[config.mk]
export PLATFORM = ihp-sg13g2
export DESIGN_NAME = ft601_tx_ctrl
export DESIGN_NICKNAME = d
export VERILOG_FILES = /design/src/rtl/ft601_tx_ctrl.sv
export SDC_FILE = /design/constraint.sdc
export NUM_CORES = 1
export LEC_CHECK = 0
export BUFFER_PORTS_ARGS = -buffer_cell sg13g2_buf_2
export CORE_MARGIN = 25
export CORE_UTILIZATION = 45
export CTS_BUF_LIST = sg13g2_buf_2
export DETAILED_ROUTE_END_ITERATION = 16
export HOLD_SLACK_MARGIN = 0.03
export MAX_ROUTING_LAYER = Metal4
export PLACE_DENSITY_LB_ADDON = 0.12
export RECOVER_POWER = 25
export SLEW_MARGIN = 10
export SYNTH_ARGS = -nofsm -noshare
export SYNTH_HDL_FRONTEND = slang
export SYNTH_SLANG_ARGS = --single-unit
[constraint.sdc]
create_clock -name clk -period 2.87 [get_ports clk]
set_clock_uncertainty 0.1 [all_clocks]
set_input_delay 0.287 -clock clk [delete_from_list [all_inputs] [get_ports clk]]
set_output_delay 0.287 -clock clk [all_outputs]
set_load 0.1 [all_outputs]
[src/rtl/ft601_tx_ctrl.sv]
// rtl/ft601_tx_ctrl.sv - FT601 245-mode host-bound burst controller
// Prefetches capture-FIFO words into a 3-deep buffer and streams them out in capped bursts.
module ft601_tx_ctrl #(
  parameter int DATA_LEN   = 32,
  parameter int MAX_BURST  = 1024,
  parameter int GAP_CYCLES = 4
) (
  input  logic                  clk,
  input  logic                  rst_n,
  input  logic                  enable,
  input  logic                  fifo_empty,
  input  logic [DATA_LEN-1:0]   fifo_data,
  output logic                  fifo_rd_en_n,
  input  logic                  ft_txe_n,
  output logic [DATA_LEN-1:0]   ft_data,
  output logic [DATA_LEN/8-1:0] ft_be,
  output logic                  ft_wr_n,
  output logic                  ft_oe_n,
  output logic                  ft_rd_n,
  output logic                  busy,
  output logic [31:0]           words_sent
);

  localparam int BE_LEN = DATA_LEN / 8;

  typedef enum logic [1:0] {
    S_IDLE  = 2'd0,
    S_BURST = 2'd1,
    S_GAP   = 2'd2
  } state_t;

  state_t              state;
  state_t              state_next;

  logic [DATA_LEN-1:0] buf_mem [0:2];
  logic [1:0]          head_ptr;
  logic [1:0]          tail_ptr;
  logic [1:0]          occ;
  logic                inflight;
  logic [16:0]         burst_cnt;
  logic [7:0]          gap_cnt;

  logic                accept;
  logic                fetch;
  logic                push;
  logic [1:0]          occ_after_pop;
  logic [1:0]          occ_next;
  logic [1:0]          head_after_pop;
  logic [16:0]         burst_cnt_post;
  logic [DATA_LEN-1:0] head_next_data;
  logic                burst_end;
  logic                wr_n_next;
  logic                data_load;

  function automatic logic [1:0] ptr_inc(input logic [1:0] p);
    return (p == 2'd2) ? 2'd0 : p + 2'd1;
  endfunction

  // A word leaves the buffer only when the strobe is already on the bus and the FT601 takes it.
  assign accept         = ~ft_wr_n & ~ft_txe_n;
  assign push           = inflight;
  assign fetch          = (state == S_BURST) && enable && !fifo_empty &&
                          (({1'b0, occ} + {2'b00, inflight}) <= 3'd2);
  assign occ_after_pop  = occ - {1'b0, accept};
  assign occ_next       = occ_after_pop + {1'b0, push};
  assign head_after_pop = accept ? ptr_inc(head_ptr) : head_ptr;
  assign head_next_data = (occ_after_pop != 2'd0) ? buf_mem[head_after_pop] : fifo_data;
  assign burst_cnt_post = burst_cnt + {16'd0, accept};

  // End conditions look at the buffer after this cycle's pop/push and this cycle's fetch.
  assign burst_end = (burst_cnt_post == 17'(MAX_BURST)) ||
                     ft_txe_n ||
                     ((occ_next == 2'd0) && !fetch && fifo_empty) ||
                     (!enable && (occ_next == 2'd0) && !fetch);

  always_ff @(posedge clk or negedge rst_n) begin
    if (!rst_n) begin
      state <= S_IDLE;
    end else begin
      state <= state_next;
    end
  end

  always_comb begin
    state_next = state;
    case (state)
      S_IDLE: begin
        if (enable && !ft_txe_n && ((occ != 2'd0) || !fifo_empty)) begin
          state_next = S_BURST;
        end
      end
      S_BURST: begin
        if (burst_end) begin
          state_next = S_GAP;
        end
      end
      S_GAP: begin
        if (gap_cnt == 8'd1) begin
          state_next = S_IDLE;
        end
      end
      default: state_next = S_IDLE;
    endcase
  end

  always_comb begin
    wr_n_next = 1'b1;
    data_load = 1'b0;
    case (state)
      S_BURST: begin
        data_load = (occ_next != 2'd0);
        wr_n_next = burst_end || (occ_next == 2'd0);
      end
      default: begin
        wr_n_next = 1'b1;
        data_load = 1'b0;
      end
    endcase
  end

  always_ff @(posedge clk or negedge rst_n) begin
    if (!rst_n) begin
      occ        <= 2'd0;
      head_ptr   <= 2'd0;
      tail_ptr   <= 2'd0;
      inflight   <= 1'b0;
      burst_cnt  <= 17'd0;
      gap_cnt    <= 8'd0;
      ft_wr_n    <= 1'b1;
      ft_be      <= {BE_LEN{1'b0}};
      ft_data    <= {DATA_LEN{1'b0}};
      words_sent <= 32'd0;
    end else begin
      inflight <= fetch;
      occ      <= occ_next;
      head_ptr <= head_after_pop;
      if (push) begin
        tail_ptr <= ptr_inc(tail_ptr);
      end
      if ((state == S_IDLE) && (state_next == S_BURST)) begin
        burst_cnt <= 17'd0;
      end else if (accept) begin
        burst_cnt <= burst_cnt_post;
      end
      if ((state == S_BURST) && burst_end) begin
        gap_cnt <= 8'(GAP_CYCLES);
      end else if (state == S_GAP) begin
        gap_cnt <= gap_cnt - 8'd1;
      end
      ft_wr_n <= wr_n_next;
      ft_be   <= wr_n_next ? {BE_LEN{1'b0}} : {BE_LEN{1'b1}};
      if (data_load) begin
        ft_data <= head_next_data;
      end
      if (accept) begin
        words_sent <= words_sent + 32'd1;
      end
    end
  end

  // Storage needs no reset: occ and the pointers decide which entries are meaningful.
  always_ff @(posedge clk) begin
    if (push) begin
      buf_mem[tail_ptr] <= fifo_data;
    end
  end

  assign fifo_rd_en_n = ~fetch;
  assign ft_oe_n      = 1'b1;
  assign ft_rd_n      = 1'b1;
  assign busy         = (state != S_IDLE) || (occ != 2'd0);

endmodule
==> metrics.txt, run 1 <==
crit end category=flip-flop; peak supply drop=5.41 mV; GRT Residual Overflow=0; startpoint types=input port; wire length on Metal3=15000 um; worst min-delay path class=flip-flop to flip-flop; CTS resizes=0; RSZ-0062 raised after global routing=false; Mapped Area=17200 sq um; mean number of vias per cell=5.77; drt first pass iters=4; GRT Total Usage=0.0944; total core area=37600 sq um; CTS root buf=buf_2; detailed placer's ending HPWL=23500 um; DR iter-0 viols=333; pin count of the biggest net entering global routing=17; Ys Warns=1; Max-Cap Viols=0; Area contributors post-synth=dfrbpq_1 (56%), mux2_1 (14%), a21oi_1 (3.5%); die area=60300 sq um; Worst Path Required=3.10 ns; setup TNS=0 ns; Synth Instances=867; Die Y=245 um; Synth area leader=dfrbpq_1; Die W=245 um; most common flop cell mapped by yosys=dfrbpq_1; first-pass GRT wire length=49200 um; Relative slew margins=0.790; Seq/Total Area, Yosys=0.558; DRC violations left=0; share of the synthesized area in the top cell type=0.558; WL final=31200 um; Initial Util=0.458; Skew-Pair Late Insertion Delay=0.47 ns; Bufs on Longest Clock Path=3; Synth cell types=32; fin crit share=0.719; initial antenna violation count=1; slew of the pin with the lowest slew margin=0.528 ns; DR WL/cell=26.4 um; failing checks=fanout limit; Final GP Congestion=0.630; vias=6815; Crit Path Class=input port to flip-flop; WL Metal2=15800 um; Tap Count=0; Fmax achieved=0.485 GHz; Clk pin slew, worst setup/hold paths=0.07 ns; Setup-failing EPs final=0; Pleak=1200 nW; num rows=51; synthesized area per cell=19.8 sq um; PortBufs=107; layout cell share with drive strength beyond 1=0.137; vias in the first global route=7387; Synth Register Bits=196; final hold vios=0; CTS buffer count=49; outcome=finished, violations left; Worst EP arrival=2.29 ns; Area Growth Syn to Fin=16.5%; total I/O pin count=110; TritonCTS clock tree=done; H-tree depth=5; share of the core filled with cells=0.533; Metal4 wire len=311 um; min cycle time layout=2.06 ns; final net count=1215; Num Clock Sinks=196; Power Dens Cells=443 nW/um^2; most frequent cells in the layout=dfrbpq_1 (196), buf_2 (160), mux2_1 (132), tiehi (98), buf_1 (91); CP Max Fanout=8; most common cell after layout, fill and taps aside=dfrbpq_1; final slew viol count=0; DRT antenna net count=0; max-fanout violation count=1
Yosys cell counts, types with 2 or more instances:
cell type    n
dfrbpq_1   196
mux2_1     132
a21oi_1     67
buf_1       63
nand3_1     59
inv_1       42
xnor2_1     40
o21ai_1     38
and3_1      35
a22oi_1     32
nor2_1      25
nand2_1     23
xor2_1      15
nor3_1      12
nand4_1     11
and2_1      10
buf_2       10
nor2b_1     10
nor4_1      10
nand2b_1     8
and4_1       6
nand3b_1     5
or2_1        3
or4_1        3
a21o_1       2
a221oi_1     2
buf_8        2
or3_1        2
worst paths after layout:
path                                 from  depth (start not counted)             end  slack [ns]
hold / removal             words_sent[31]                          1  words_sent[31]        0.19
min in group asynchronous           rst_n                          2     ft_data[14]        0.42
setup reg to reg                  ft_wr_n                          8      ft_data[8]        0.82
max in group asynchronous           rst_n                          5     ft_data[22]        1.50
hold reg to reg            words_sent[31]                          1  words_sent[31]        0.19
setup / recovery                 ft_txe_n                         10      ft_data[8]        0.81
stage by stage:
| step | std cells | power (mW) | worst slack, ns | hold WS, ns | instance area [sq um] |
|---|---|---|---|---|---|
| floorplan | 964 | 7.24 | 1.07 | 0.179 | 17900 |
| global placement | 1090 | 7.95 | 0.739 | 0.170 | 19000 |
| detailed placement | 1090 | 7.97 | 0.689 | 0.173 | 19000 |
| CTS | 1180 | 8.94 | 0.781 | 0.191 | 20000 |
| global route | 1181 | 9.33 | 0.553 | 0.201 | 20000 |
| finish | 1181 | 8.87 | 0.808 | 0.187 | 20000 |
timing repair:
action,in CTS,in global routing
setup endpoints to repair,0,0
setup buffers,0,0
hold buffers,37,0
hold endpoints to repair,119,0
flip-flops by register name, summed over array words and instances (netlist names):
signal	flops
burst_cnt	17
tail_ptr	2
buf_mem	96
occ	2
state	2
words_sent	32
inflight	1
gap_cnt	8
ft_be	1
head_ptr	2
ft_wr_n	1
ft_data	32
power breakdown:
group          switching, mW  total (mW)  internal, mW
logic                   1.93        2.99          1.06
registers              0.283        4.91          4.63
clock network          0.623       0.968         0.344
total                   2.84        8.87          6.03
logic make-up (layout without fill, tap and decap cells):
logic type / after synthesis / in the layout / synth area share
simple gates: 223 / 223 / 0.127
flops: 196 / 196 / 0.558
compound gates: 142 / 142 / 0.0796
mux: 132 / 132 / 0.139
buf+inv: 118 / 334 / 0.0487
xor+xnor: 55 / 55 / 0.0464
other cells: 1 / 99 / 0.000422
area by class of cell:
| class | instances | area, sq um |
|---|---|---|
| Antenna cell | 1 | 5.44 |
| Clock buffer | 49 | 445 |
| Clock inverter | 4 | 21.8 |
| Fill cell | 2068 | 17500 |
| Inverter | 42 | 229 |
| Multi-Input combinational cell | 552 | 6750 |
| Sequential cell | 196 | 9600 |
| Tie cell | 98 | 711 |
| Timing Repair Buffer | 239 | 2270 |
worst max-delay path: stages:
cell and delay [ns]:
dlygate4sd3_1 0.37, buf_2 0.09, nor2b_1 0.20, buf_1 0.22, xnor2_1 0.41, buf_2 0.24, buf_1 0.18, nand3_1 0.11
and3_1 0.10, a21oi_1 0.07
per-layer routing:
| metal | part of all wire | track usage | up-vias |
|---|---|---|---|
| Metal1 | - | - | 3704 |
| Metal2 | 0.51 | 0.157 | 3049 |
| Metal3 | 0.48 | 0.119 | 62 |
| Metal4 | 0.010 | 0 | 0 |
| Metal5 | 0 | - | - |
Note: power is estimated with default switching activity, not from simulation.
==> inputs of run 2 (changes only) <==
--- a/config.mk
+++ b/config.mk
@@ -5,6 +5,7 @@
 export SDC_FILE = /design/constraint.sdc
 export NUM_CORES = 1
 export LEC_CHECK = 0
+export ABC_AREA = 1
 export BUFFER_PORTS_ARGS = -buffer_cell sg13g2_buf_2
 export CORE_MARGIN = 25
 export CORE_UTILIZATION = 45
==> constraint.sdc (replaced) <==
create_clock -name clk -period 2 [get_ports clk]
set_clock_uncertainty 0.1 [all_clocks]
set_input_delay 0.2 -clock clk [delete_from_list [all_inputs] [get_ports clk]]
set_output_delay 0.2 -clock clk [all_outputs]
set_load 0.1 [all_outputs]
==> run 2 against run 1 <==
The flow finishes with violations (fanout limit, setup timing). Design area about the same. Final cell count increased by 19%. Routed wire length down 4.5%. Count of clock-buffer cells in the layout increased by 1. Non-clock buffer count increased by 70. Combinational power is 28% higher. Synthesized cell count grew 15%. Via count rose by 6.8%. Global-route usage barely moved. Power rose by 39%. Worst hold slack worse by 0.080 ns.
==> metrics.txt, run 2 <==
Final GP Congestion=0.648 (was 0.630); busiest grt layer=Metal2 (unchanged); Fmax achieved=0.494 GHz; die area=58000 sq um (was 60300 sq um); CTS root buf=buf_2 (unchanged); Post-synth top cells=dfrbpq_1 (196), o21ai_1 (169), nand2_1 (139) (was dfrbpq_1 (196), mux2_1 (132), a21oi_1 (67)); Ys Warns=1 (unchanged); Crit Path Class=input port to flip-flop (unchanged); simple-gate portion of the synthesized area=0.175 (was 0.127); WHS Endpoint=burst_cnt[1] (was words_sent[31]); count leader, synth=dfrbpq_1 (unchanged); R2R setup slack=0.01 ns (was 0.82 ns); Worst R2R End=words_sent[22] (was ft_data[8]); Die Y=241 um (was 245 um); total I/O pin count=110 (unchanged); detailed placer's ending HPWL=22600 um (was 23500 um); Top Registers=buf_mem: 96 flops, ft_data: 32 flops, words_sent: 32 flops (unchanged); Clk pin slew, worst setup/hold paths=0.07 ns (about the same); GRT Total Usage=0.0949 (was 0.0944); worst min-delay path class=input port to flip-flop (was flip-flop to flip-flop); mean number of vias per cell=5.19 (was 5.77); H-tree depth=5 (unchanged); DR iter-0 viols=323 (was 333); Area contributors post-synth=dfrbpq_1 (59%), o21ai_1 (9.4%), nand2_1 (6.2%) (was dfrbpq_1 (56%), mux2_1 (14%), a21oi_1 (3.5%)); first-pass GRT wire length=47500 um (was 49200 um); peak supply drop=10.8 mV (was 5.41 mV); GRT Residual Overflow=0 (unchanged); vias in the first global route=7714 (was 7387); min cycle time layout=2.02 ns; slew of the pin with the lowest slew margin=0.336 ns (was 0.528 ns); Synth cell types=24 (was 32); RSZ-0062 raised after global routing=true (was false); DRC violations left=0 (unchanged); Metal3 Resource Use GR=0.115 (was 0.119); Pleak=1090 nW (was 1200 nW); Max-Cap Viols=0 (unchanged); Fillers=2026 (was 2068); Metal4 Resource Use GR=0 (unchanged); Setup-failing EPs final=3 (was 0); most common flop cell mapped by yosys=dfrbpq_1 (unchanged); outcome=finished, violations left (unchanged); Skew-Pair Late Insertion Delay=0.45 ns (was 0.47 ns); Tap Count=0 (unchanged); Area Growth Syn to Fin=22.4% (was 16.5%); GR Layer Usage Metal2=0.164 (was 0.157); Synth area leader=dfrbpq_1 (unchanged); synthesized area per cell=16.4 sq um (was 19.8 sq um); failing checks=fanout limit, setup timing (was fanout limit); CTS buffer count=49 (unchanged); Die W=241 um (was 245 um); startpoint types=input port (unchanged); Synth Instances=999 (was 867); main combinational cell family by area after synthesis=simple AND/OR/NAND/NOR gates (was multiplexers); post-synthesis compound-gate area fraction=0.136 (was 0.0796); Seq/Total Area, Yosys=0.586 (was 0.558); drt first pass iters=4 (unchanged); TritonCTS clock tree=done (unchanged); Worst Setup Slack, final=-0.0245 ns (was 0.808 ns); Worst Path Required=2.22 ns (was 3.10 ns); multiplexer area fraction after synthesis=0 (was 0.139); fin crit share=1.01; FF-to-FF Start=ft_wr_n (unchanged); initial antenna violation count=0 (was 1); hold path startpoint=ft_txe_n (was words_sent[31]); Mapped Area=16400 sq um (was 17200 sq um); vias=7277 (was 6815); crit end category=flip-flop (unchanged); setup TNS=-0.0456 ns (was 0 ns); DR WL/cell=21.3 um (was 26.4 um); final net count=1435 (was 1215); Initial Util=0.456 (was 0.458); Bufs on Longest Clock Path=3 (unchanged); most frequent cells in the layout=dfrbpq_1 (191), buf_2 (174), o21ai_1 (169), buf_1 (143), nand2_1 (137) (was dfrbpq_1 (196), buf_2 (160), mux2_1 (132), tiehi (98), buf_1 (91)); most common cell after layout, fill and taps aside=dfrbpq_1 (unchanged); PortBufs=107 (unchanged); antenna cells=0 (was 1); largest register by flop count=buf_mem (unchanged); num rows=50 (was 51); max FFs per register=96 (unchanged); WL final=29800 um (was 31200 um); DRT antenna net count=0 (unchanged); Hold Path Stages=6 (was 1); pin count of the biggest net entering global routing=17 (unchanged); Relative slew margins=0.866 (was 0.790); post-synthesis xor/xnor area fraction=0.0390 (was 0.0464); Synth Register Bits=196 (unchanged); reg2reg path depth=20 (was 8); final hold vios=0 (unchanged); max-fanout violation count=1 (unchanged); share of the core filled with cells=0.558 (was 0.533); layout cell share with drive strength beyond 1=0.153 (was 0.137); Num Clock Sinks=196 (unchanged); Power Dens Cells=614 nW/um^2 (was 443 nW/um^2); CP Max Fanout=3 (was 8); Worst EP arrival=2.25 ns (was 2.29 ns); final slew viol count=0 (unchanged); total core area=35900 sq um (was 37600 sq um); share of the synthesized area in the top cell type=0.586 (was 0.558)
[run 2: cell types whose count changed after synthesis, sizes merged, moves of 38 or more]
cell,before,now
inv,42,109
mux2,132,0
nand2,23,148
nand3,59,21
nor2,25,68
o21ai,38,169
[run 2: cells by family (layout without fill, tap and decap cells)]
| logic type | count (synthesis) | count (layout) |
|---|---|---|
| buffers and inverters | 167 | 472 |
| other | 1 | 98 |
| and+or+nand+nor | 347 | 347 |
| xor gates and xnor gates | 44 | 44 |
| DFF | 196 | 196 |
| AOI/OAI and AO/OA | 244 | 244 |
[run 2: power by group]
| group | switching, mW | internal (mW) | total (mW) |
|---|---|---|---|
| combinational | 2.67 | 1.15 | 3.83 |
| clock | 0.876 | 0.502 | 1.38 |
| sequential | 0.395 | 6.70 | 7.10 |
| total | 3.94 | 8.36 | 12.3 |
[run 2: stage by stage]
step                instance area (sq um)  setup WS, ns  cells  hold WS, ns  total power [mW]
floorplan                           17100        -0.363   1096        0.163              9.95
global placement                    18800       -0.0669   1295        0.171              10.9
detailed placement                  18800        -0.129   1295        0.171              11.0
CTS                                 19900       -0.0141   1389       0.0436              12.4
global route                        20000        -0.244   1401       0.0429              13.0
finish                              20000       -0.0245   1401        0.108              12.3
[run 2: routing by layer]
| metal | wire length [um] | up-vias |
|---|---|---|
| Metal5 | 0 | - |
| Metal4 | 151 | 0 |
| Metal3 | 13500 | 35 |
| Metal2 | 16100 | 3166 |
| Metal1 | - | 4076 |
[run 2: final cells by class]
cell class	instances	area [sq um]	share of cell area
repair buffers	309	2860	0.143
clock buffers	50	454	0.0226
flip-flops and latches	196	9610	0.479
tie cells	98	711	0.0355
clock inverters	4	21.8	0.00109
inverters	109	622	0.0310
multi-input cells	635	5760	0.288
[run 2: how the worst max path moves through the flow]
stage,to,startpoint,slack (ns),depth (start not counted)
3_3_place_gp,gap_cnt[4],ft_txe_n,-0.07,23
2_1_floorplan,words_sent[23],words_sent[2],-0.36,17
5_1_grt,gap_cnt[5],ft_wr_n,-0.24,18
4_1_cts,gap_cnt[5],ft_wr_n,-0.01,19
3_5_place_dp,gap_cnt[5],ft_txe_n,-0.13,21
6_report,words_sent[22],ft_txe_n,-0.02,23
[run 2: worst max-delay path: stages]
cell and delay, ns:
buf_2 0.09, inv_8 0.03, dlygate4sd3_1 0.37, nand2_2 0.11, inv_8 0.04, nand2_2 0.05
nor2_2 0.05, nand2_1 0.11, nor3_2 0.11, nand2_2 0.07, nor2_2 0.07, nand2_2 0.06
nor2_2 0.08, nand2_2 0.06, nor2_2 0.07, nand2_2 0.06, nor2b_2 0.06, nand3_1 0.12
nor3_2 0.10, nor2b_2 0.13, buf_2 0.10, a21oi_1 0.06, nor2b_1 0.05
[run 2: what timing repair did]
action,CTS,global route
endpoints found under the setup margin,7,20
hold buffers,38,1
gates resized for setup,5,23
setup buffers,2,11
hold endpoints to repair,139,1
pin swaps,3,1
==> inputs of run 3 (changes only) <==
--- a/config.mk
+++ b/config.mk
@@ -7,9 +7,10 @@
 export LEC_CHECK = 0
 export ABC_AREA = 1
 export BUFFER_PORTS_ARGS = -buffer_cell sg13g2_buf_2
+export CAP_MARGIN = 10
 export CORE_MARGIN = 25
 export CORE_UTILIZATION = 45
-export CTS_BUF_LIST = sg13g2_buf_2
+export CTS_BUF_LIST = sg13g2_buf_8
 export DETAILED_ROUTE_END_ITERATION = 16
 export HOLD_SLACK_MARGIN = 0.03
 export MAX_ROUTING_LAYER = Metal4
==> run 3 against run 2 <==
The flow still finishes with violations (fanout limit, setup timing). Fmax down 3.4%. Routed wire length up 1.2%. Flip-flop and latch count unchanged. Design area up 3.3%. Non-clock buffer count up 13.
==> metrics.txt, run 3 (synthesized netlist as in run 2, its figures left out) <==
final slew viol count=0 (unchanged); wire length on Metal3=13600 um (was 13500 um); H-tree depth=5 (unchanged); Initial Util=0.456 (unchanged); Die Y=241 um (unchanged); hold path startpoint=fifo_data[3] (was ft_txe_n); reg2reg path depth=24 (was 20); DRT antenna net count=0 (unchanged); RSZ-0062 raised after global routing=true (unchanged); Crit Path Class=flip-flop to flip-flop (was input port to flip-flop); initial antenna violation count=0 (unchanged); max FFs per register=96 (unchanged); pin count of the biggest net entering global routing=17 (unchanged); placed cell area=18800 sq um (unchanged); final net count=1448 (was 1435); TritonCTS clock tree=done (unchanged); FF/Latch Area=9610 sq um (unchanged); largest register by flop count=buf_mem (unchanged); Clk pin slew, worst setup/hold paths=0.03 ns (was 0.07 ns); final hold vios=0 (unchanged); Worst R2R End=words_sent[4] (was words_sent[22]); total core area=35900 sq um (unchanged); Pleak=1070 nW (was 1090 nW); die area=58000 sq um (unchanged); Setup-failing EPs final=13 (was 3); CP Max Fanout=3 (unchanged); Final GP Congestion=0.648 (unchanged); GRT Total Usage=0.0952 (was 0.0949); Setup WS pre-CTS=-0.129 ns (unchanged); Skew-Pair Late Insertion Delay=0.31 ns (was 0.45 ns); WL final=30100 um (was 29800 um); Worst EP arrival=2.18 ns (was 2.25 ns); outcome=finished, violations left (unchanged); Hold Path Stages=3 (was 6); max-fanout violation count=1 (unchanged); Worst Path Required=2.08 ns (was 2.22 ns); R2R setup slack=-0.1 ns (was 0.01 ns); failing checks=fanout limit, setup timing (unchanged); antenna cells=0 (unchanged); Fillers=1996 (was 2026); DR WL/cell=21.3 um (about the same); most common cell after layout, fill and taps aside=buf_1 (was dfrbpq_1); CTS root buf=buf_8 (was buf_2); mean number of vias per cell=5.17 (was 5.19); FF-to-FF Start=ft_wr_n (unchanged); PortBufs=107 (unchanged); drt first pass iters=4 (unchanged); most frequent cells in the layout=buf_1 (201), dfrbpq_1 (191), o21ai_1 (169), nand2_1 (137), inv_1 (110) (was dfrbpq_1 (191), buf_2 (174), o21ai_1 (169), buf_1 (143), nand2_1 (137)); Worst Setup Slack, final=-0.0951 ns (was -0.0245 ns); Area Growth Syn to Fin=26.4% (was 22.4%); DRC violations left=0 (unchanged); Die W=241 um (unchanged); setup TNS=-0.413 ns (was -0.0456 ns); WHS=0.0560 ns (was 0.108 ns); num rows=50 (unchanged); layout cell share with drive strength beyond 1=0.124 (was 0.153); startpoint types=flip-flop (was input port); peak supply drop=9.82 mV (was 10.8 mV); Multi-input gate area=5760 sq um (unchanged); detailed placer's ending HPWL=22600 um (unchanged); Fmax achieved=0.477 GHz (was 0.494 GHz); fin crit share=1.05 (was 1.01); min cycle time layout=2.10 ns (was 2.02 ns); slew of the pin with the lowest slew margin=0.428 ns (was 0.336 ns); Metal4 wire len=353 um (was 151 um); vias=7314 (was 7277); worst min-delay path class=input port to flip-flop (unchanged); first-pass GRT wire length=47500 um (about the same); Num Clock Sinks=196 (unchanged); WL Metal2=16200 um (was 16100 um); WHS Endpoint=buf_mem[0][3] (was burst_cnt[1]); crit end category=flip-flop (unchanged); Tap Count=0 (unchanged); CTS buffer count=49 (unchanged); vias in the first global route=7643 (was 7714); Power Dens Cells=666 nW/um^2 (was 614 nW/um^2); Top Registers=buf_mem: 96 flops, ft_data: 32 flops, words_sent: 32 flops (unchanged); DR iter-0 viols=339 (was 323); Finished Cell Area=20700 sq um (was 20000 sq um); GRT Residual Overflow=0 (unchanged); Max-Cap Viols=0 (unchanged); total I/O pin count=110 (unchanged); Relative slew margins=0.829 (was 0.866); max layer used=Metal4 (unchanged); Bufs on Longest Clock Path=3 (unchanged)
-- run 3: critical path, stage by stage, from the launching register on --
cell,delay [ns]
dfrbpq_2,0.19
nand2_2,0.10
inv_8,0.03
nand2_2,0.05
nor2_1,0.10
buf_1,0.09
buf_1,0.06
buf_1,0.06
buf_1,0.06
buf_1,0.07
buf_1,0.08
buf_1,0.07
buf_1,0.07
buf_1,0.07
buf_1,0.08
buf_1,0.08
buf_1,0.07
buf_1,0.07
buf_1,0.07
buf_1,0.07
buf_1,0.06
buf_1,0.06
buf_1,0.07
buf_2,0.08
xor2_1,0.08
-- run 3: layer usage --
layer,GRT usage,vias to the layer above
Metal1,-,4113
Metal2,0.164,3144
Metal3,0.116,57
Metal4,0,0
Metal5,-,-
-- run 3: metrics by stage --
step	power, mW	cells	utilization
2_1_floorplan	9.95	1096	-
3_3_place_gp	10.9	1295	0.522
3_5_place_dp	11.0	1295	0.522
4_1_cts	14.0	1378	0.569
5_1_grt	14.5	1414	0.576
6_report	13.8	1414	0.576
-- run 3: area by class of cell --
| class | count | area share |
|---|---|---|
| Sequential cell | 196 | 0.464 |
| Inverter | 109 | 0.0301 |
| Clock inverter | 5 | 0.00131 |
| Timing Repair Buffer | 322 | 0.136 |
| Clock buffer | 49 | 0.0558 |
| Tie cell | 98 | 0.0344 |
| Multi-Input combinational cell | 635 | 0.278 |
-- run 3: how the worst max path moves through the flow --
stage               slack, ns           from              to
floorplan               -0.36  words_sent[2]  words_sent[23]
global placement        -0.07       ft_txe_n      gap_cnt[4]
detailed placement      -0.13       ft_txe_n      gap_cnt[5]
CTS                     -0.02        ft_wr_n      gap_cnt[5]
global route            -0.25        ft_wr_n      gap_cnt[5]
finish                   -0.1        ft_wr_n   words_sent[4]
-- run 3: what timing repair did --
action	CTS	global route
gates resized for setup	5	15
hold buffers	29	3
setup buffers	0	33
endpoints found under the setup margin	6	19
pin swaps	1	10
endpoints found under the hold margin	65	5
-- run 3: report_power, final --
part / switching, mW / total, mW / internal (mW)
Sequential: 0.392 / 7.15 / 6.76
Combinational: 2.68 / 3.74 / 1.07
Clock: 1.09 / 2.89 / 1.80
Total: 4.15 / 13.8 / 9.63
